[src/rtl/ssd1306_pkg.sv]
// Shared SSD1306 definitions: command opcodes and the frame writer state set.
package ssd1306_pkg;

  // Page address (OR in page number), lower and upper column nibble commands
  localparam logic [7:0] CMD_SET_PAGE = 8'hB0;
  localparam logic [7:0] CMD_COL_LO   = 8'h00;
  localparam logic [7:0] CMD_COL_HI   = 8'h10;

  typedef enum logic [3:0] {
    IDLE   = 4'd0,
    CMD_PG = 4'd1,
    CMD_LO = 4'd2,
    CMD_HI = 4'd3,
    FETCH  = 4'd4,
    CAPT   = 4'd5,
    SEND   = 4'd6,
    GUARD  = 4'd7,
    WAIT   = 4'd8,
    FIN    = 4'd9
  } fw_state_t;

endpackage

[src/rtl/ssd1306_frame_writer.sv]
// Streams one frame from a synchronous-read frame buffer to the SSD1306 via
// shift_reg: per page, page/column address commands (DC=0) then column data
// (DC=1).
//
// Byte handshake with shift_reg: a byte is issued only while byte_ready=1;
// the issuing cycle registers byte_out, oled_dc and a one-cycle byte_start
// together. byte_out/oled_dc then hold until the next byte_start. One GUARD
// cycle ignores byte_ready (shift_reg's ready deassert latency), after which
// WAIT holds until byte_ready=1 again, meaning the byte has fully shifted.
module ssd1306_frame_writer
  import ssd1306_pkg::*;
#(
  parameter int PAGES      = 8,
  parameter int COLS       = 128,
  parameter int COL_OFFSET = 0,
  localparam int PW = (PAGES > 1) ? $clog2(PAGES) : 1,
  localparam int CW = (COLS > 1) ? $clog2(COLS) : 1
) (
  input  logic          clk_in,
  input  logic          resetn,
  input  logic          start,
  output logic          busy,
  output logic          done,
  output logic [PW-1:0] fb_page,
  output logic [CW-1:0] fb_col,
  output logic          fb_rd,
  input  logic [7:0]    fb_data,
  output logic          byte_start,
  output logic [7:0]    byte_out,
  input  logic          byte_ready,
  output logic          oled_csn,
  output logic          oled_dc,
  output fw_state_t     state_dbg
);

  localparam logic [6:0]    COL_OFF7    = 7'(COL_OFFSET);
  localparam logic [7:0]    CMD_LO_BYTE = CMD_COL_LO | {4'h0, COL_OFF7[3:0]};
  localparam logic [7:0]    CMD_HI_BYTE = CMD_COL_HI | {5'h00, COL_OFF7[6:4]};
  localparam logic [PW-1:0] PAGE_LAST   = PW'(PAGES - 1);
  localparam logic [CW-1:0] COL_LAST    = CW'(COLS - 1);

  fw_state_t     state_q, state_d;
  fw_state_t     last_q, last_d;     // byte-issuing state that led into GUARD
  logic [PW-1:0] page_q, page_d;
  logic [CW-1:0] col_q, col_d;
  logic [7:0]    data_q, data_d;     // frame-buffer byte captured in CAPT

  logic          busy_d, done_d, byte_start_d, oled_csn_d, oled_dc_d;
  logic [7:0]    byte_out_d;

  // Frame-buffer read port and debug view come straight from the registers
  assign fb_rd     = (state_q == FETCH);
  assign fb_page   = page_q;
  assign fb_col    = col_q;
  assign state_dbg = state_q;

  // State, counters and registered outputs; reset abandons any frame
  always_ff @(posedge clk_in or negedge resetn) begin
    if (!resetn) begin
      state_q    <= IDLE;
      last_q     <= IDLE;
      page_q     <= '0;
      col_q      <= '0;
      data_q     <= 8'h00;
      busy       <= 1'b0;
      done       <= 1'b0;
      byte_start <= 1'b0;
      byte_out   <= 8'h00;
      oled_csn   <= 1'b1;
      oled_dc    <= 1'b0;
    end else begin
      state_q    <= state_d;
      last_q     <= last_d;
      page_q     <= page_d;
      col_q      <= col_d;
      data_q     <= data_d;
      busy       <= busy_d;
      done       <= done_d;
      byte_start <= byte_start_d;
      byte_out   <= byte_out_d;
      oled_csn   <= oled_csn_d;
      oled_dc    <= oled_dc_d;
    end
  end

  // Next state and page/column sequencing
  always_comb begin
    state_d = state_q;
    last_d  = last_q;
    page_d  = page_q;
    col_d   = col_q;
    case (state_q)
      IDLE: begin
        if (start) begin
          state_d = CMD_PG;
          page_d  = '0;
          col_d   = '0;
        end
      end
      CMD_PG, CMD_LO, CMD_HI, SEND: begin
        if (byte_ready) begin
          state_d = GUARD;
          last_d  = state_q;
        end
      end
      GUARD: state_d = WAIT;
      WAIT: begin
        if (byte_ready) begin
          case (last_q)
            CMD_PG:  state_d = CMD_LO;
            CMD_LO:  state_d = CMD_HI;
            CMD_HI:  state_d = FETCH;
            default: begin
              // Data byte completed: step column, then page at end of row
              if (col_q == COL_LAST) begin
                col_d = '0;
                if (page_q == PAGE_LAST) begin
                  state_d = FIN;
                end else begin
                  page_d  = page_q + PW'(1);
                  state_d = CMD_PG;
                end
              end else begin
                col_d   = col_q + CW'(1);
                state_d = FETCH;
              end
            end
          endcase
        end
      end
      FETCH:   state_d = CAPT;
      CAPT:    state_d = SEND;
      FIN:     state_d = IDLE;
      default: state_d = IDLE;
    endcase
  end

  // Next values of the registered outputs and the captured data byte
  always_comb begin
    busy_d       = busy;
    done_d       = 1'b0;
    byte_start_d = 1'b0;
    byte_out_d   = byte_out;
    oled_csn_d   = oled_csn;
    oled_dc_d    = oled_dc;
    data_d       = data_q;
    case (state_q)
      IDLE: begin
        if (start) begin
          busy_d     = 1'b1;
          oled_csn_d = 1'b0;
        end
      end
      CMD_PG: begin
        if (byte_ready) begin
          byte_start_d = 1'b1;
          byte_out_d   = CMD_SET_PAGE | 8'(page_q);
          oled_dc_d    = 1'b0;
        end
      end
      CMD_LO: begin
        if (byte_ready) begin
          byte_start_d = 1'b1;
          byte_out_d   = CMD_LO_BYTE;
          oled_dc_d    = 1'b0;
        end
      end
      CMD_HI: begin
        if (byte_ready) begin
          byte_start_d = 1'b1;
          byte_out_d   = CMD_HI_BYTE;
          oled_dc_d    = 1'b0;
        end
      end
      CAPT: data_d = fb_data;
      SEND: begin
        if (byte_ready) begin
          byte_start_d = 1'b1;
          byte_out_d   = data_q;
          oled_dc_d    = 1'b1;
        end
      end
      FIN: begin
        busy_d     = 1'b0;
        oled_csn_d = 1'b1;
        done_d     = 1'b1;
      end
      default: ;
    endcase
  end

endmodule

[config.mk]
export PLATFORM = ihp-sg13g2
export DESIGN_NAME = ssd1306_frame_writer
export DESIGN_NICKNAME = d
export VERILOG_FILES = /design/src/rtl/ssd1306_pkg.sv /design/src/rtl/ssd1306_frame_writer.sv
export SDC_FILE = /design/constraint.sdc
export NUM_CORES = 1
export LEC_CHECK = 0
export ABC_AREA = 1
export ABC_CLOCK_PERIOD_IN_PS = 1300
export BUFFER_PORTS_ARGS = -buffer_cell sg13g2_buf_2
export CORE_MARGIN = 35
export CORE_UTILIZATION = 50
export DETAILED_ROUTE_END_ITERATION = 10
export GPL_ROUTABILITY_DRIVEN = 0
export PLACE_DENSITY = 0.79
export SLEW_MARGIN = 20
export SYNTH_ARGS = -nofsm -noshare
export SYNTH_HDL_FRONTEND = slang
export SYNTH_SLANG_ARGS = --single-unit
[constraint.sdc]
create_clock -name clk_in -period 1.3 [get_ports clk_in]
set_clock_uncertainty 0.15 [all_clocks]
set_input_delay 0.13 -clock clk_in [delete_from_list [all_inputs] [get_ports clk_in]]
set_output_delay 0.13 -clock clk_in [all_outputs]
set_load 0.05 [all_outputs]
[ihp-sg13g2_excerpts/config.mk]
# Some lines of ihp-sg13g2/config.mk
# A value set with ?= is a default, which the design's own settings replace.
export DONT_USE_CELLS += \
sg13g2_lgcp_1 \
sg13g2_sighold \
sg13g2_slgcp_1 \
sg13g2_dfrbp_2
export IO_PLACER_V ?= Metal2
export IO_PLACER_H ?= Metal3
export CORE_MARGIN ?= 17.5
export PLACE_DENSITY ?= 0.65
export MIN_ROUTING_LAYER    ?= Metal2
export MAX_ROUTING_LAYER    ?= Metal5
[ihp-sg13g2_excerpts/tech.lef]
# Some lines of ihp-sg13g2/lef/sg13g2_tech.lef
LAYER Metal2
  TYPE ROUTING ;
  DIRECTION VERTICAL ;
  PITCH 0.48 ;
  WIDTH 0.20 ;
END Metal2
LAYER Metal3
  TYPE ROUTING ;
  DIRECTION HORIZONTAL ;
  PITCH 0.42 ;
  WIDTH 0.20 ;
END Metal3
LAYER Metal4
  TYPE ROUTING ;
  DIRECTION VERTICAL ;
  PITCH 0.48 ;
  WIDTH 0.20 ;
END Metal4
LAYER Metal5
  TYPE ROUTING ;
  DIRECTION HORIZONTAL ;
  PITCH 0.42 ;
  WIDTH 0.20 ;
END Metal5
# Some lines of ihp-sg13g2/lef/sg13g2_stdcell.lef
SITE CoreSite
  CLASS CORE ;
  SIZE 0.48 BY 3.78 ;
END CoreSite
[ihp-sg13g2_excerpts/setRC.tcl]
# Some lines of ihp-sg13g2/setRC.tcl
# Resistance in kohm and capacitance in pF, per um of wire. Final timing uses extracted values instead.
set_layer_rc -layer Metal2 -resistance 2.53519E-03 -capacitance 1.69121E-04
set_layer_rc -layer Metal3 -resistance 1.54329E-03 -capacitance 1.82832E-04
set_layer_rc -layer Metal4 -resistance 6.31424E-04 -capacitance 1.66454E-04
set_layer_rc -layer Metal5 -resistance 6.84051E-04 -capacitance 8.57431E-05
set_wire_rc -signal -resistance 2.07259E-03 -capacitance 1.73072E-04
set_wire_rc -clock -resistance 2.48603E-03 -capacitance 1.44812E-04
[ihp-sg13g2_excerpts/cells.lib]
/* Parts of the Liberty data used for synthesis and timing (excerpt, values as in the source). It
   holds, for a selection of cell families, the type with the most total area after synthesis of the
   first run. Some cells of the worst setup path after synthesis of the first run are included. Some
   of that path's arcs have their delay table, with only the index points near the path's slews and
   loads. The other tables are samples, cut to their first index points. Everything else is left
   out. */
/* ihp-sg13g2/lib/sg13g2_stdcell_typ_1p20V_25C.lib */
library (sg13g2_stdcell_typ_1p20V_25C) {
  delay_model : table_lookup;
  capacitive_load_unit (1,pf);
  leakage_power_unit : "1pW";
  time_unit : "1ns";
  voltage_unit : "1V";
  nom_temperature : 25;
  nom_voltage : 1.2;
  operating_conditions (sg13g2_stdcell_typ_1p20V_25C) {
    process : 1;
    temperature : 25;
    voltage : 1.2;
  }
  lu_table_template (TIMING_DELAY_7x7ds1) {
    variable_1 : input_net_transition;
    variable_2 : total_output_net_capacitance;
  }
  power_lut_template (passive_POWER_7x1ds1) {
    variable_1 : input_transition_time;
  }
  cell (sg13g2_a21oi_1) {
    area : 9.072;
    cell_leakage_power : 114.477;
    pin (Y) {
      direction : "output";
      function : "!((A1*A2)+B1)";
    }
    pin (A1) {
      direction : "input";
      capacitance : 0.00301392;
      rise_capacitance : 0.00298592;
      fall_capacitance : 0.00304192;
    }
    pin (A2) {
      direction : "input";
      capacitance : 0.00304949;
      rise_capacitance : 0.00309582;
      fall_capacitance : 0.00300316;
    }
    pin (B1) {
      direction : "input";
      capacitance : 0.00287829;
      rise_capacitance : 0.0029488;
      fall_capacitance : 0.00280779;
    }
  }
  cell (sg13g2_dfrbpq_1) {
    area : 48.9888;
    cell_leakage_power : 510.516;
    pin (Q) {
      direction : "output";
      function : "IQ";
      timing () {
        related_pin : "CLK";
        timing_sense : non_unate;
        timing_type : rising_edge;
        cell_rise (TIMING_DELAY_7x7ds1) {
          index_1 ("0.0186, 0.0966, 0.174");
          index_2 ("0.0648, 0.108");
          values ( \
            "0.336742, 0.456284", \
            "0.374646, 0.494267", \
            "0.400172, 0.519756" \
          );
        }
      }
    }
    pin (CLK) {
      direction : "input";
      capacitance : 0.00276968;
      rise_capacitance : 0.00296935;
      fall_capacitance : 0.00253673;
      internal_power () {
        rise_power (passive_POWER_7x1ds1) {
          index_1 ("0.0186, 0.0966, 0.174");
          values ( \
            "0.0110468, 0.0106605, 0.0106869" \
          );
        }
      }
    }
    pin (D) {
      direction : "input";
      capacitance : 0.00141962;
      rise_capacitance : 0.00140953;
      fall_capacitance : 0.00142972;
    }
    pin (RESET_B) {
      direction : "input";
      capacitance : 0.00508666;
      rise_capacitance : 0.00509659;
      fall_capacitance : 0.00507838;
    }
    ff (IQ,IQN) {
      clear : "RESET_B'";
      clocked_on : "CLK";
      next_state : "D";
    }
  }
  cell (sg13g2_inv_1) {
    area : 5.4432;
    pin (Y) {
      direction : "output";
      function : "!(A)";
      timing () {
        related_pin : "A";
        timing_sense : negative_unate;
        timing_type : combinational;
        cell_fall (TIMING_DELAY_7x7ds1) {
          index_1 ("0.0966, 0.174, 0.3294");
          index_2 ("0.001, 0.0234");
          values ( \
            "0.0396842, 0.11785", \
            "0.0504068, 0.151895", \
            "0.0639681, 0.20284" \
          );
        }
      }
    }
    pin (A) {
      direction : "input";
      capacitance : 0.00286745;
      rise_capacitance : 0.0029192;
      fall_capacitance : 0.00281571;
    }
  }
  cell (sg13g2_mux2_1) {
    area : 18.144;
    cell_leakage_power : 246.339;
    pin (X) {
      direction : "output";
      function : "(!S*A0)+(S*A1)";
    }
    pin (A0) {
      direction : "input";
      capacitance : 0.00278055;
      rise_capacitance : 0.00282301;
      fall_capacitance : 0.00273808;
    }
    pin (A1) {
      direction : "input";
      capacitance : 0.00288461;
      rise_capacitance : 0.0029269;
      fall_capacitance : 0.00284232;
    }
    pin (S) {
      direction : "input";
      capacitance : 0.00505031;
      rise_capacitance : 0.00509659;
      fall_capacitance : 0.00500403;
    }
  }
  cell (sg13g2_nand2_1) {
    area : 7.2576;
    cell_leakage_power : 81.2456;
    pin (Y) {
      direction : "output";
      function : "!(A*B)";
      timing () {
        related_pin : "A";
        timing_sense : negative_unate;
        timing_type : combinational;
        cell_fall (TIMING_DELAY_7x7ds1) {
          index_1 ("0.0186, 0.0966");
          index_2 ("0.001, 0.0234");
          values ( \
            "0.0301493, 0.124142", \
            "0.0529312, 0.165599" \
          );
        }
      }
    }
    pin (A) {
      direction : "input";
      capacitance : 0.00288593;
      rise_capacitance : 0.00292764;
      fall_capacitance : 0.00284422;
    }
    pin (B) {
      direction : "input";
      capacitance : 0.00297812;
      rise_capacitance : 0.00309603;
      fall_capacitance : 0.0028602;
    }
  }
  cell (sg13g2_nor2_1) {
    area : 7.2576;
    cell_leakage_power : 82.9235;
    pin (Y) {
      direction : "output";
      function : "!(A+B)";
      timing () {
        related_pin : "B";
        timing_sense : negative_unate;
        timing_type : combinational;
        cell_rise (TIMING_DELAY_7x7ds1) {
          index_1 ("0.0186, 0.0966");
          index_2 ("0.001, 0.0234, 0.039, 0.0648");
          values ( \
            "0.0354437, 0.167884, 0.257977, 0.406183", \
            "0.0583183, 0.203188, 0.293381, 0.442158" \
          );
        }
      }
    }
    pin (A) {
      direction : "input";
      capacitance : 0.00304068;
      rise_capacitance : 0.00301218;
      fall_capacitance : 0.00306918;
    }
    pin (B) {
      direction : "input";
      capacitance : 0.00291906;
      rise_capacitance : 0.00299277;
      fall_capacitance : 0.00284534;
    }
  }
  cell (sg13g2_nor3_1) {
    area : 9.072;
    pin (Y) {
      direction : "output";
      function : "!(A+B+C)";
      timing () {
        related_pin : "A";
        timing_sense : negative_unate;
        timing_type : combinational;
        cell_fall (TIMING_DELAY_7x7ds1) {
          index_1 ("0.174, 0.3294, 0.6408");
          index_2 ("0.001, 0.0234");
          values ( \
            "0.0774816, 0.161785", \
            "0.102843, 0.216692", \
            "0.136892, 0.296937" \
          );
        }
      }
    }
    pin (A) {
      direction : "input";
      capacitance : 0.00301098;
      rise_capacitance : 0.00297013;
      fall_capacitance : 0.00305182;
    }
    pin (B) {
      direction : "input";
      capacitance : 0.00302226;
      rise_capacitance : 0.00301265;
      fall_capacitance : 0.00303188;
    }
    pin (C) {
      direction : "input";
      capacitance : 0.00289876;
      rise_capacitance : 0.00297618;
      fall_capacitance : 0.00282134;
    }
  }
}
# Word level (Yosys, flattened, before mapping)

Cells that the tools add are included.

Output and inout port bits: 28
Word-level logic and storage cells: 86
Flip-flop bits (word level): 39
Input bits: 12

Muxes and demuxes: 33
$add $sub $neg: 2
Eq/ne operators: 25
Reductions and logical operators: 15

Operators with widths:

| cell                                                             | number |
|---|---|
| 8-bit two-way mux                                                | 4 |
| 8-bit one-hot mux with 4 select lines                            | 1 |
| 7-bit two-way mux                                                | 4 |
| 4-bit one-hot mux with 6 select lines                            | 1 |
| 4-bit two-way mux                                                | 5 |
| 2-bit inequality test (second input constant)                    | 9 |
| 4-bit by 2-bit == test with 1-bit output (second input constant) | 4 |
| 4-bit by 3-bit == test with 1-bit output (second input constant) | 4 |
| 3-bit two-way mux                                                | 5 |
| 7-bit one-hot mux with 2 select lines                            | 1 |
| 4-bit one-hot mux with 3 select lines                            | 1 |
| 4-bit by 1-bit == test with 1-bit output (second input constant) | 2 |
| 4-bit == test (second input constant)                            | 2 |
| 7-bit by 1-bit adder with 7-bit output (second input constant)   | 1 |
| 7-bit == test (second input constant)                            | 1 |
| 1-bit two-way mux                                                | 7 |
| 1-bit one-hot mux with 2 select lines                            | 3 |
| 3-bit one-hot mux with 2 select lines                            | 1 |
| 3-bit AND reduction                                              | 2 |
| 6-bit AND reduction                                              | 1 |
| 2-bit nonzero test                                               | 3 |
| 3-bit OR reduction                                               | 2 |
| 5-bit AND reduction                                              | 1 |
| 4-bit logical NOT                                                | 1 |
| other kinds (7)                                                  | 9 |

# Depth between registers and ports, before layout

Gate-level depths: netlist of the first run.

Depth in word-level cells: 6
Depth in mapped cells: 10
Mapped depth without buffers: 10

# Worst setup path after synthesis of the first run

No wires, ideal clock.

Path type: register -> register
From: reg state_q[2] (netlist: state_dbg[2])
To: reg state_q[2] (netlist: state_dbg[2])
Data required time: 1032 ps
Path slack: -144 ps
Stages on the path, launching flop included: 9
Arrival: 1176 ps
Period minus slack after synthesis: 1444 ps
Buffers on the path: 0
Setup time: 118 ps
Cell sequence: dfrbpq_1 > inv_1 > nor2_1 > inv_1 > nor2_1 > nor3_1 > nand2_1 > nand2_1 > nand2_1

Elaborated cells between the ends (all ways): 15
Those cells by class: eq/ne: 11; mux: 1; reduce/logical: 3

RTL lines:

| element                                  | line                       | RTL |
|---|---|---|
| from (decl)                              | ssd1306_frame_writer.sv:42 | `fw_state_t state_q, state_d;` |
| from (signal assigned)                   | ssd1306_frame_writer.sv:72 | `state_q <= state_d;` |
| 4-bit by 3-bit == test with 1-bit output | --                         |  |
| via fb_rd                                | ssd1306_frame_writer.sv:26 | `output logic fb_rd,` |
| 4-bit one-hot mux with 6 select lines    | ssd1306_frame_writer.sv:92 | `case (state_q)` |

The timed path passes the listed nets, and every way through them passes these cells.
A chain may end at the register's enable or synchronous reset.

# Final worst setup path of the first run

From: reg state_q[0] (netlist: state_dbg[0])
To: reg col_q[2] (netlist: fb_col[2])

Word-level cells in the longest chain between the ends: 3
Elaborated cells between the ends (all ways): 8
Those cells by class: eq/ne: 4; mux: 1; reduce/logical: 3

RTL lines:

| element                                                               | line                       | RTL |
|---|---|---|
| 4-bit == test or 4-bit logical NOT (tied branches)                    | ssd1306_frame_writer.sv:92 |  |
| 2-bit inequality test (no line) or 2-bit nonzero test (tied branches) | --                         |  |
| 4-bit AND reduction (no line)                                         | --                         |  |
| to (signal assigned)                                                  | ssd1306_frame_writer.sv:75 | `col_q <= col_d;` |
| to (decl)                                                             | ssd1306_frame_writer.sv:45 | `logic [CW-1:0] col_q, col_d;` |

Parallel ways exist; a longest one is shown, timed or not.

# Use of the excerpt's cells after synthesis of the first run

Cells by type:

| cell                          | number | total area (um^2) |
|---|---|---|
| dfrbpq_1                      | 39     | 1910.6 |
| nand2_1                       | 36     | 261.3 |
| nor2_1                        | 31     | 225.0 |
| a21oi_1                       | 24     | 217.7 |
| mux2_1                        | 6      | 108.9 |
| inv_1                         | 17     | 92.5 |
| nor3_1                        | 4      | 36.3 |
| types not in the excerpt (16) | 58     | 602.3 |
| total                         | 215    | 3454.5 |

# Slew, load and delay along the worst setup path after synthesis of the first run

No wires, ideal clock.

Path type: register -> register
Launch clock arrival: 0.0000 ns

Arc by arc:

| cell     | pins   | transitions | input transition (ns) | fanout | load (pF) | cell delay (ns) |
|---|---|---|---|---|---|---|
| dfrbpq_1 | CLK->Q | rise->rise  | 0.0000                | 7      | 0.0709    | 0.3446 |
| inv_1    | A->Y   | rise->fall  | 0.2935                | 1      | 0.0028    | 0.0716 |
| nor2_1   | B->Y   | fall->rise  | 0.0562                | 3      | 0.0089    | 0.0956 |
| inv_1    | A->Y   | rise->fall  | 0.1118                | 2      | 0.0057    | 0.0590 |
| nor2_1   | B->Y   | fall->rise  | 0.0409                | 2      | 0.0530    | 0.3484 |
| nor3_1   | A->Y   | rise->fall  | 0.4447                | 1      | 0.0029    | 0.1263 |
| nand2_1  | B->Y   | fall->rise  | 0.0929                | 1      | 0.0029    | 0.0579 |
| nand2_1  | A->Y   | rise->fall  | 0.0405                | 1      | 0.0028    | 0.0447 |
| nand2_1  | A->Y   | fall->rise  | 0.0331                | 1      | 0.0014    | 0.0279 |

Arrival: 1.1760 ns
Data required time: 1.0316 ns
Path slack: -0.1444 ns

==> results of run 1 <==
-- cell usage in the layout, fill, tap and decap left out, types with 9 or more instances in the layout --
master,synthesis,layout
dlygate4sd3_1,0,9
inv_1,17,18
dfrbpq_1,39,35
o21ai_1,11,11
a21oi_1,24,24
buf_2,0,41
nand3_1,9,9
nand2_2,8,9
buf_1,1,23
buf_4,0,12
nor2_1,31,29
nand2_1,36,35
-- where the power goes --
part	internal [uW]	switching, uW	total, uW
logic	572	1120	1690
clock network	299	269	568
registers	2240	191	2430
-- path summary, 6_finish.rpt --
kind | endpoint | start | slack, ns
hold / removal | fb_col[1]$_DFFE_PN0P_ | resetn | 0.15
setup reg to reg | fb_col[2]$_DFFE_PN0P_ | state_dbg[0]$_DFFE_PN0P_ | 0.06
hold reg to reg | byte_out[3]$_DFFE_PN0P_ | byte_out[3]$_DFFE_PN0P_ | 0.15
max in group asynchronous | byte_out[7]$_DFFE_PN0P_ | resetn | 0.75
min in group clk_in | byte_out[3]$_DFFE_PN0P_ | byte_out[3]$_DFFE_PN0P_ | 0.15
setup / recovery | fb_col[2]$_DFFE_PN0P_ | state_dbg[0]$_DFFE_PN0P_ | 0.06
-- flip-flops by register name (all words and copies together), names as in the netlist, 3 cells and up --
name	cells
state_dbg	4
fb_page	3
fb_col	7
byte_out	8
last_q	4
data_q	8
-- cell type report --
class	instances	area, um2	share of cell area (%)
Inverter	24	161.5	3.766
Clock buffer	14	166.9	3.893
Multi-Input combinational cell	149	1343	31.32
Timing Repair Buffer	71	693.1	16.17
Clock inverter	1	5.443	0.1270
Sequential cell	39	1918	44.73
-- worst register-to-register path, stage delays in order (launching register included) --
cell	delay [ns]
dfrbpq_2	0.22
nor2_2	0.09
buf_1	0.09
nand2_2	0.07
nor2_1	0.10
nor2_2	0.07
nand2_2	0.06
buf_1	0.13
inv_8	0.04
a21oi_1	0.07
nor2_1	0.04
-- layer usage --
| metal | GRT usage [%] | up-vias |
|---|---|---|
| Metal1 | - | 899 |
| Metal2 | 10.41 | 691 |
| Metal3 | 6.200 | 30 |
| Metal4 | 0 | 0 |
| Metal5 | 0 | - |
-- cell families (layout without fill, tap and decap cells) --
kind of cell              count (synthesis)  in the layout  synth area share (%)
buffers and inverters                    27            110                 6.250
and+or+nand+nor                         104            104                 24.74
muxes                                     6              6                 3.151
AOI/OAI and AO/OA                        38             38                 10.13
DFF                                      39             39                 55.31
xor gates and xnor gates                  1              1                0.4202
-- stage by stage --
| step | std cells | total power, uW | TNS (ns) | worst slack [ns] | utilization [%] |
|---|---|---|---|---|---|
| 6_report | 298 | 4687 | 0 | 0.05834 | 65.04 |
| 5_1_grt | 298 | 4948 | -0.2899 | -0.05858 | 65.04 |
| 4_1_cts | 292 | 4674 | 0 | 0.004866 | 63.75 |
| 3_5_place_dp | 269 | 4088 | 0 | 0.01471 | 59.15 |
| 3_3_place_gp | 269 | 4045 | 0 | 0.1054 | 59.15 |
| 2_1_floorplan | 215 | 3605 | 0 | 0.006060 | - |
-- what timing repair did --
action,4_1_cts,5_1_grt
hold buffers,8,1
gates resized for setup,0,7
hold endpoints to repair,8,1
setup endpoints to repair,0,21
setup buffers,0,5
==> results.txt, run 1 <==
outcome: complete, no violations
Syn Area/Cell: 16.07 um2
slowest CP cell: dfrbpq_2
largest fanout on the critical path: 7
Chip Width: 153.1 um
DRT iter0 DRCs: 67
Arr. time, crit path: 1.20 ns
wire per inst: 23.45 um
CP top delay family: simple AND/OR/NAND/NOR gates
Post-Place Cell Area: 3899 um2
Die Area: 23450 um2
Final ANT Viol Nets: 0
top area cells in the synthesized netlist: dfrbpq_1 55%, nand2_1 7.6%, nor2_1 6.5%, a21oi_1 6.3%, mux2_1 3.2%
Hold Vio Cnt, Final: 0
port bufs: 39
worst r2r path cells: 10
diode count: 0
Max Used Layer: Metal4
grt ovf: 0
Vias per Instance: 5.436
CTS H-tree lvls: 3
crit path kind: reg2reg
CTS tree: done
buffer and inverter count on the worst path: 3
Slew HR: 91.93%
CORE AREA: 6592 um2
Cell Area, Synth: 3455 um2
Synth top area share: 55.31%
design area: 4287 um2
startpoint types: register
drt first pass iters: 4
CP Data Required Time: 1.26 ns
clock-pin slew on the worst setup and hold paths: 0.04 ns
DRC Markers: 0
Tmin final: 1.242 ns
distinct cell type count after synthesis: 23
FF+latch count, synth: 39
Detailed Route WL: 6.988 mm
cts bufs inserted: 9
endpoint class of the critical path: register
I/O pin total: 40
CTS Sinks: 39
min-delay worst type: in2async
critical path cell sequence: nor2_2 > buf_1 > nand2_2 > nor2_1 > nor2_2 > nand2_2 > buf_1 > inv_8 > a21oi_1 > nor2_1
Ys Warns: 1
Final Cycle Share: 95.51%
unrepaired setup endpoints after global routing: true
first-pass GRT wire length: 10.68 mm
Syn Nets: 227
max cap viols: 0
initial antenna violation count: 0
wire length on Metal4: 183 um
Pleak: 0.1693 uW
Setup violations, final: 0
filler instances: 336
WL Metal2: 3.941 mm
CTS root buf: buf_4
Metal3 wire len: 2.864 mm
final slew viol count: 0
Clock Latency Late Sink: 0.22 ns
Post-synth top cells: 39 x dfrbpq_1, 36 x nand2_1, 31 x nor2_1, 24 x a21oi_1, 17 x inv_1
Area growth syn-to-layout: 24.11%
count leader, synth: dfrbpq_1
pin count of the biggest net entering global routing: 9
Die Ht: 153.1 um
Overall Global Routing Usage: 4.044%
Detail Placement HPWL: 5.551 mm
Well-Tap Cells: 0
cell taking the most area after synthesis: dfrbpq_1
cells after synthesis: 215
Initial Utilization: 52.41%
Max VDD drop: 6.924 mV
FMAX: 805.4 MHz
Pwr per Cell Area: 1093 nW/um2
Fin Hold WS: 0.1473 ns
# nets final: 306
Worst-Margin Slew: 0.2024 ns
share of layout cells above drive strength 1: 27.18%
CP max stage delay: 0.22 ns
Seq/Total Area, Yosys: 55.31%
Core Rows: 21
via count: 1620
CP Depth: 10
CTS max path bufs: 2
vias in the first global route: 1655
Top FF cell, synth: dfrbpq_1
pins over their fanout limit: 0
No activity file was read; power rests on OpenSTA's default activity.
==> inputs of run 2 (changes only) <==
- ABC_AREA: 1 -> 0
- CORE_UTILIZATION: 50 -> 56
- PLACE_DENSITY: 0.79 -> 0.85
- SLEW_MARGIN: 20 -> 0
==> results.txt, run 2 <==
Setup violations, final: 0 (unchanged)
Final ANT Viol Nets: 0 (unchanged)
drt first pass iters: 4 (unchanged)
Core Rows: 21 (unchanged)
Area growth syn-to-layout: 21.95%
startpoint types: register
Tmin final: 1.264 ns (+0.02208 ns)
CP Data Required Time: 1.25 ns (about the same)
Pleak: 0.1483 uW (-12%)
largest fanout on the critical path: 7 (unchanged)
CTS H-tree lvls: 3 (unchanged)
Max VDD drop: 6.598 mV (-4.7%)
grt ovf: 0 (unchanged)
pins over their fanout limit: 0 (unchanged)
Syn Nets: 241 (+6.2%)
internal power: 3263 uW (+5.1%)
CTS tree: done
Post-synth top cells: 39 x dfrbpq_1, 27 x nand2_1, 22 x o21ai_1, 14 x mux2_1, 14 x nor2_1
CTS max path bufs: 2 (unchanged)
post-route setup slack: 0.03626 ns (-0.02208 ns)
count leader, synth: dfrbpq_1
cts bufs inserted: 9 (unchanged)
CTS Sinks: 39 (unchanged)
Die Ht: 152.2 um (-0.58%)
Worst-Margin Slew: 0.2294 ns (+0.02700 ns)
CTS root buf: buf_4
Initial Utilization: 58.12% (+5.7 points)
final slew viol count: 0 (unchanged)
# nets final: 322 (+5.2%)
I/O pin total: 40 (unchanged)
sw frac: 35.62% (+1.9 points)
Hold Vio Cnt, Final: 0 (unchanged)
DRC Markers: 0 (unchanged)
critical path cell sequence: buf_1 > a21oi_1 > nand2_1 > a22oi_1 > o21ai_1
combinational power share: 41.3% (+5.2 points)
wire per inst: 26.43 um (+13%)
Slew HR: 90.85% (-1.1 points)
Die Area: 23170 um2 (-1.2%)
clock share of power: 10.1% (-2.0 points)
top area cells in the synthesized netlist: dfrbpq_1 50%, mux2_1 6.7%, o21ai_1 5.3%, nand2_1 5.2%, a21oi_1 3.1%
endpoint class of the critical path: register
setup TNS: 0 ns (unchanged)
Chip Width: 152.2 um (-0.58%)
Top FF cell, synth: dfrbpq_1
vias in the first global route: 1862 (+13%)
CP max stage delay: 0.24 ns (+0.02 ns)
diode count: 0 (unchanged)
Seq/Total Area, Yosys: 50.46% (-4.8 points)
Ys Warns: 1 (unchanged)
Vias per Instance: 6.184 (+14%)
distinct cell type count after synthesis: 32 (+39%)
Pwr per Cell Area: 1098 nW/um2 (+0.39%)
Well-Tap Cells: 0 (unchanged)
FF+latch count, synth: 39 (unchanged)
Final Cycle Share: 97.21% (+1.7 points)
Overall Global Routing Usage: 4.515% (+0.47 points)
Detail Placement HPWL: 6.269 mm (+13%)
slowest CP cell: dfrbpq_1
min-delay worst type: in2reg
most frequent cells in the layout: 47 x buf_2, 39 x dfrbpq_1, 27 x nand2_1, 22 x o21ai_1, 22 x buf_1
outcome: complete, no violations
CORE AREA: 6516 um2 (-1.2%)
cells after synthesis: 229 (+6.5%)
initial antenna violation count: 0 (unchanged)
most common cell after layout, fill and taps aside: buf_2
Synth top area share: 50.46% (-4.8 points)
share of layout cells above drive strength 1: 22.01% (-5.2 points)
overall power: 5068 uW (+8.1%)
Clock Latency Late Sink: 0.22 ns (about the same)
DRT iter0 DRCs: 62 (-7.5%)
cell taking the most area after synthesis: dfrbpq_1
Sw Pwr: 1805 uW (+14%)
sequential power share: 48.6% (-3.2 points)
first-pass GRT wire length: 12.00 mm (+12%)
Place WS: 0.01521 ns (+0.0005029 ns)
FMAX: 791.3 MHz (-1.7%)
Detailed Route WL: 8.167 mm (+17%)
crit path kind: reg2reg
Arr. time, crit path: 1.21 ns (about the same)
clock-pin slew on the worst setup and hold paths: 0.04 ns (about the same)
pin count of the biggest net entering global routing: 9 (unchanged)
port bufs: 39 (unchanged)
via count: 1911 (+18%)
Cell Area, Synth: 3787 um2 (+9.6%)
Syn Area/Cell: 16.54 um2 (+2.9%)
max cap viols: 0 (unchanged)
==> run 2: changes by cell type in the layout (fill, tap and decap cells not counted), moves of 6 or more <==
cell     before  now
nor2_1       29   13
mux2_1        6   14
nor3_1        4   10
nand2_2       9    1
a21oi_1      24   13
nand2_1      35   27
buf_2        41   47
and2_1        1   11
nand4_1       0    7
o21ai_1      11   22
==> run 2: cell type report <==
class / count / area, um2
repair buffers: 83 / 825.6
fillers: 305 / 1898
inverters: 12 / 65.32
flip-flops and latches: 39 / 1911
clock buffers: 9 / 130.6
multi-input cells: 165 / 1680
clock inverters: 1 / 5.443
==> run 2: cell families (layout without fill, tap and decap cells) <==
kind of cell | Yosys count | count (layout) | synth area share (%)
AO/OA/AOI/OAI | 44 | 44 | 11.16
XOR/XNOR | 1 | 1 | 0.3833
buffers and inverters | 25 | 105 | 5.654
multiplexers | 14 | 14 | 6.709
flip-flops | 39 | 39 | 50.46
AND/OR/NAND/NOR | 106 | 106 | 25.64
==> run 2: power groups by stage <==
| stage | clock network [uW] | logic [uW] | registers (uW) |
|---|---|---|---|
| floorplan | 0 | 1040 | 2860 |
| finish | 512 | 2090 | 2460 |
| CTS | 525 | 2010 | 2460 |
| detailed placement | 0 | 1980 | 2480 |
| global route | 565 | 2260 | 2500 |
| global placement | 0 | 1930 | 2460 |
==> run 2: worst max-delay path: cells and delay by family, from the launching register on <==
kind	cells	cell delay (ns)
and+or+nand+nor	1	0.21
AOI/OAI and AO/OA	3	0.38
buffers and inverters	1	0.15
DFF	1	0.24
==> run 2: per-stage QoR <==
stage	std cells	hold WS (ns)	cell area, um2	util, %
3_3_place_gp	286	0.1192	4226	64.86
6_report	309	0.1011	4618	70.87
2_1_floorplan	229	0.07701	3787	-
3_5_place_dp	286	0.1258	4226	64.86
4_1_cts	305	0.007863	4511	69.23
5_1_grt	309	0.1072	4618	70.87
==> run 2: repair_timing <==
item | in CTS | in global routing
endpoints found under the hold margin | 10 | 1
hold buffers | 9 | 1
gates resized for setup | 1 | 10
setup endpoints to repair | 1 | 25
setup buffers | 0 | 3
gates cloned | 0 | 0
pin swaps | 0 | 4
==> run 2: worst paths after layout <==
kind,depth (start not counted),endpoint,start,slack (ns)
max in group asynchronous,3,fb_col[5]$_DFFE_PN0P_,resetn,0.34
max reg2reg,5,byte_out[1]$_DFFE_PN0P_,state_dbg[3]$_DFFE_PN0P_,0.04
max,5,byte_out[1]$_DFFE_PN0P_,state_dbg[3]$_DFFE_PN0P_,0.04
min reg2reg,2,byte_out[3]$_DFFE_PN0P_,byte_out[3]$_DFFE_PN0P_,0.13
min,5,state_dbg[0]$_DFFE_PN0P_,byte_ready,0.10
min in group asynchronous,2,byte_start$_DFF_PN0_,resetn,0.36
==> run 2: per-layer routing <==
metal / wire length (um) / up-vias / GRT usage, %
Metal4: 370 / 2 / 0
Metal2: 4322 / 853 / 11.47
Metal3: 3447 / 71 / 7.062
Metal1: - / 985 / -
Metal5: 26 / - / 0
==> inputs of run 3 (changes only) <==
- CELL_PAD_IN_SITES_DETAIL_PLACEMENT: unset -> 0
- CELL_PAD_IN_SITES_GLOBAL_PLACEMENT: unset -> 1
- CORE_UTILIZATION: 56 -> 44
- PLACE_DENSITY: 0.85 -> 0.84
==> results.txt, run 3 (synthesized netlist as in run 2, its figures left out) <==
Clock Latency Late Sink: 0.23 ns (about the same)
Max VDD drop: 12.95 mV (+96%)
I/O pin total: 40 (unchanged)
sequential power share: 49.3% (+0.7 points)
clock-pin slew on the worst setup and hold paths: 0.04 ns (about the same)
CTS root buf: buf_4
via count: 1826 (-4.4%)
FMAX: 817.7 MHz (+3.3%)
Post-Place Cell Area: 4244 um2 (+0.43%)
Die Ht: 162.8 um (+6.9%)
outcome: complete, no violations
Sw Pwr: 1764 uW (-2.3%)
Pwr per Cell Area: 1097 nW/um2 (about the same)
final core occ: 56.72% (-14 points)
Detail Placement HPWL: 6.386 mm (+1.9%)
final slew viol count: 0 (unchanged)
CTS tree: done
cts bufs inserted: 9 (unchanged)
Well-Tap Cells: 0 (unchanged)
Critical R2R Launch: state_dbg[0]$_DFFE_PN0P_
r2r setup slk: 0.08 ns (+0.04 ns)
DRT iter0 DRCs: 89 (+44%)
Initial Utilization: 47.02% (-11 points)
Overall Global Routing Usage: 4.224% (-0.29 points)
Area growth syn-to-layout: 20.65%
combinational power share: 40.5% (-0.8 points)
pin count of the biggest net entering global routing: 9 (unchanged)
Pleak: 0.2413 uW (+63%)
overall power: 5011 uW (-1.1%)
largest fanout on the critical path: 8 (+1)
startpoint types: register
hold_sp: byte_ready
wire per inst: 26.22 um (-0.79%)
Setup violations, final: 0 (unchanged)
Placed Instances: 286 (unchanged)
# nets final: 321 (-0.31%)
share of layout cells above drive strength 1: 20.13% (-1.9 points)
Worst Hold End: oled_dc$_DFFE_PN0P_
initial antenna violation count: 0 (unchanged)
port bufs: 39 (unchanged)
Arr. time, crit path: 1.18 ns (-0.03 ns)
clock share of power: 10.2% (about the same)
diode count: 0 (unchanged)
Hold Crit Depth: 4 (-1)
Fin Hold WS: 0.06708 ns (-0.03404 ns)
Final ANT Viol Nets: 0 (unchanged)
grt ovf: 0 (unchanged)
pins over their fanout limit: 0 (unchanged)
most common cell after layout, fill and taps aside: buf_2
CTS H-tree lvls: 3 (unchanged)
design area: 4569 um2 (-1.1%)
worst r2r path cells: 5 (unchanged)
Vias per Instance: 5.929 (-4.1%)
Core Rows: 23 (+9.5%)
Tmin final: 1.223 ns (-0.04085 ns)
CP Data Required Time: 1.25 ns (about the same)
endpoint class of the critical path: register
Slew HR: 89.08% (-1.8 points)
CTS max path bufs: 2 (unchanged)
Detailed Route WL: 8.076 mm (-1.1%)
first-pass GRT wire length: 12.42 mm (+3.5%)
Worst-Margin Slew: 0.2738 ns (+0.04434 ns)
FF-to-FF End: fb_col[6]$_DFFE_PN0P_
CTS Sinks: 39 (unchanged)
Final Cycle Share: 94.07% (-3.1 points)
Die Area: 26490 um2 (+14%)
drt first pass iters: 4 (unchanged)
vias in the first global route: 1935 (+3.9%)
max cap viols: 0 (unchanged)
min-delay worst type: in2reg
Layout Cells excl Fill: 308 (-0.32%)
crit path kind: reg2reg
DRC Markers: 0 (unchanged)
Chip Width: 162.8 um (+6.9%)
sw frac: 35.20% (-0.42 points)
Hold Vio Cnt, Final: 0 (unchanged)
most frequent cells in the layout: 40 x buf_2, 38 x dfrbpq_1, 30 x buf_1, 27 x nand2_1, 22 x o21ai_1
CORE AREA: 8054 um2 (+24%)
internal power: 3247 uW (-0.49%)
## run 3: how the worst max path moves through the flow
stage,startpoint,end,slack [ns],depth (start not counted)
2_1_floorplan,state_dbg[0]$_DFFE_PN0P_,fb_col[4]$_DFFE_PN0P_,0.0007,6
5_1_grt,state_dbg[0]$_DFFE_PN0P_,fb_col[6]$_DFFE_PN0P_,-0.008,5
6_report,state_dbg[0]$_DFFE_PN0P_,fb_col[6]$_DFFE_PN0P_,0.08,5
3_5_place_dp,state_dbg[3]$_DFFE_PN0P_,fb_col[6]$_DFFE_PN0P_,0.06,5
4_1_cts,state_dbg[3]$_DFFE_PN0P_,fb_col[6]$_DFFE_PN0P_,0.04,5
3_3_place_gp,state_dbg[0]$_DFFE_PN0P_,state_dbg[0]$_DFFE_PN0P_,0.07,5
## run 3: repair_timing
action / 4_1_cts / 5_1_grt
hold buffers: 8 / 1
endpoints found under the hold margin: 8 / 2
setup buffers: 0 / 3
resized for setup: 0 / 6
setup endpoints to repair: 0 / 12
## run 3: critical path: stages, from the launching register on
cell and delay [ns]:
dfrbpq_1 0.24, nor3_2 0.17, nand2_2 0.13, buf_1 0.16, or4_1 0.22, o21ai_1 0.04
## run 3: cell type report
cell class | instances | area (um2)
fill | 451 | 3485
clock inverter | 1 | 5.443
sequential | 39 | 1912
timing repair buffer | 82 | 780.2
clock buffer | 9 | 130.6
multi-input combinational | 165 | 1675
inverter | 12 | 65.32
## run 3: stage by stage
| step | setup TNS [ns] | setup WS [ns] |
|---|---|---|
| finish | 0 | 0.07711 |
| CTS | 0 | 0.04059 |
| floorplan | 0 | 0.0007488 |
| global placement | 0 | 0.07081 |
| detailed placement | 0 | 0.05644 |
| global route | -0.008885 | -0.007572 |
## run 3: metal layers
layer / wire length, um / global-route usage [%] / part of all wire [%] / up-vias
Metal4: 91 / 0 / 1.1 / 0
Metal3: 3641 / 6.944 / 45 / 20
Metal2: 4343 / 10.30 / 54 / 823
Metal5: 0 / 0 / 0 / -
Metal1: - / - / - / 983
## run 3: power groups by stage
stage / Sequential, uW / Clock (uW) / Combinational (uW)
detailed placement: 2490 / 0 / 2010
floorplan: 2860 / 0 / 1040
CTS: 2470 / 527 / 2030
global route: 2510 / 569 / 2230
finish: 2470 / 511 / 2030
global placement: 2480 / 0 / 1990
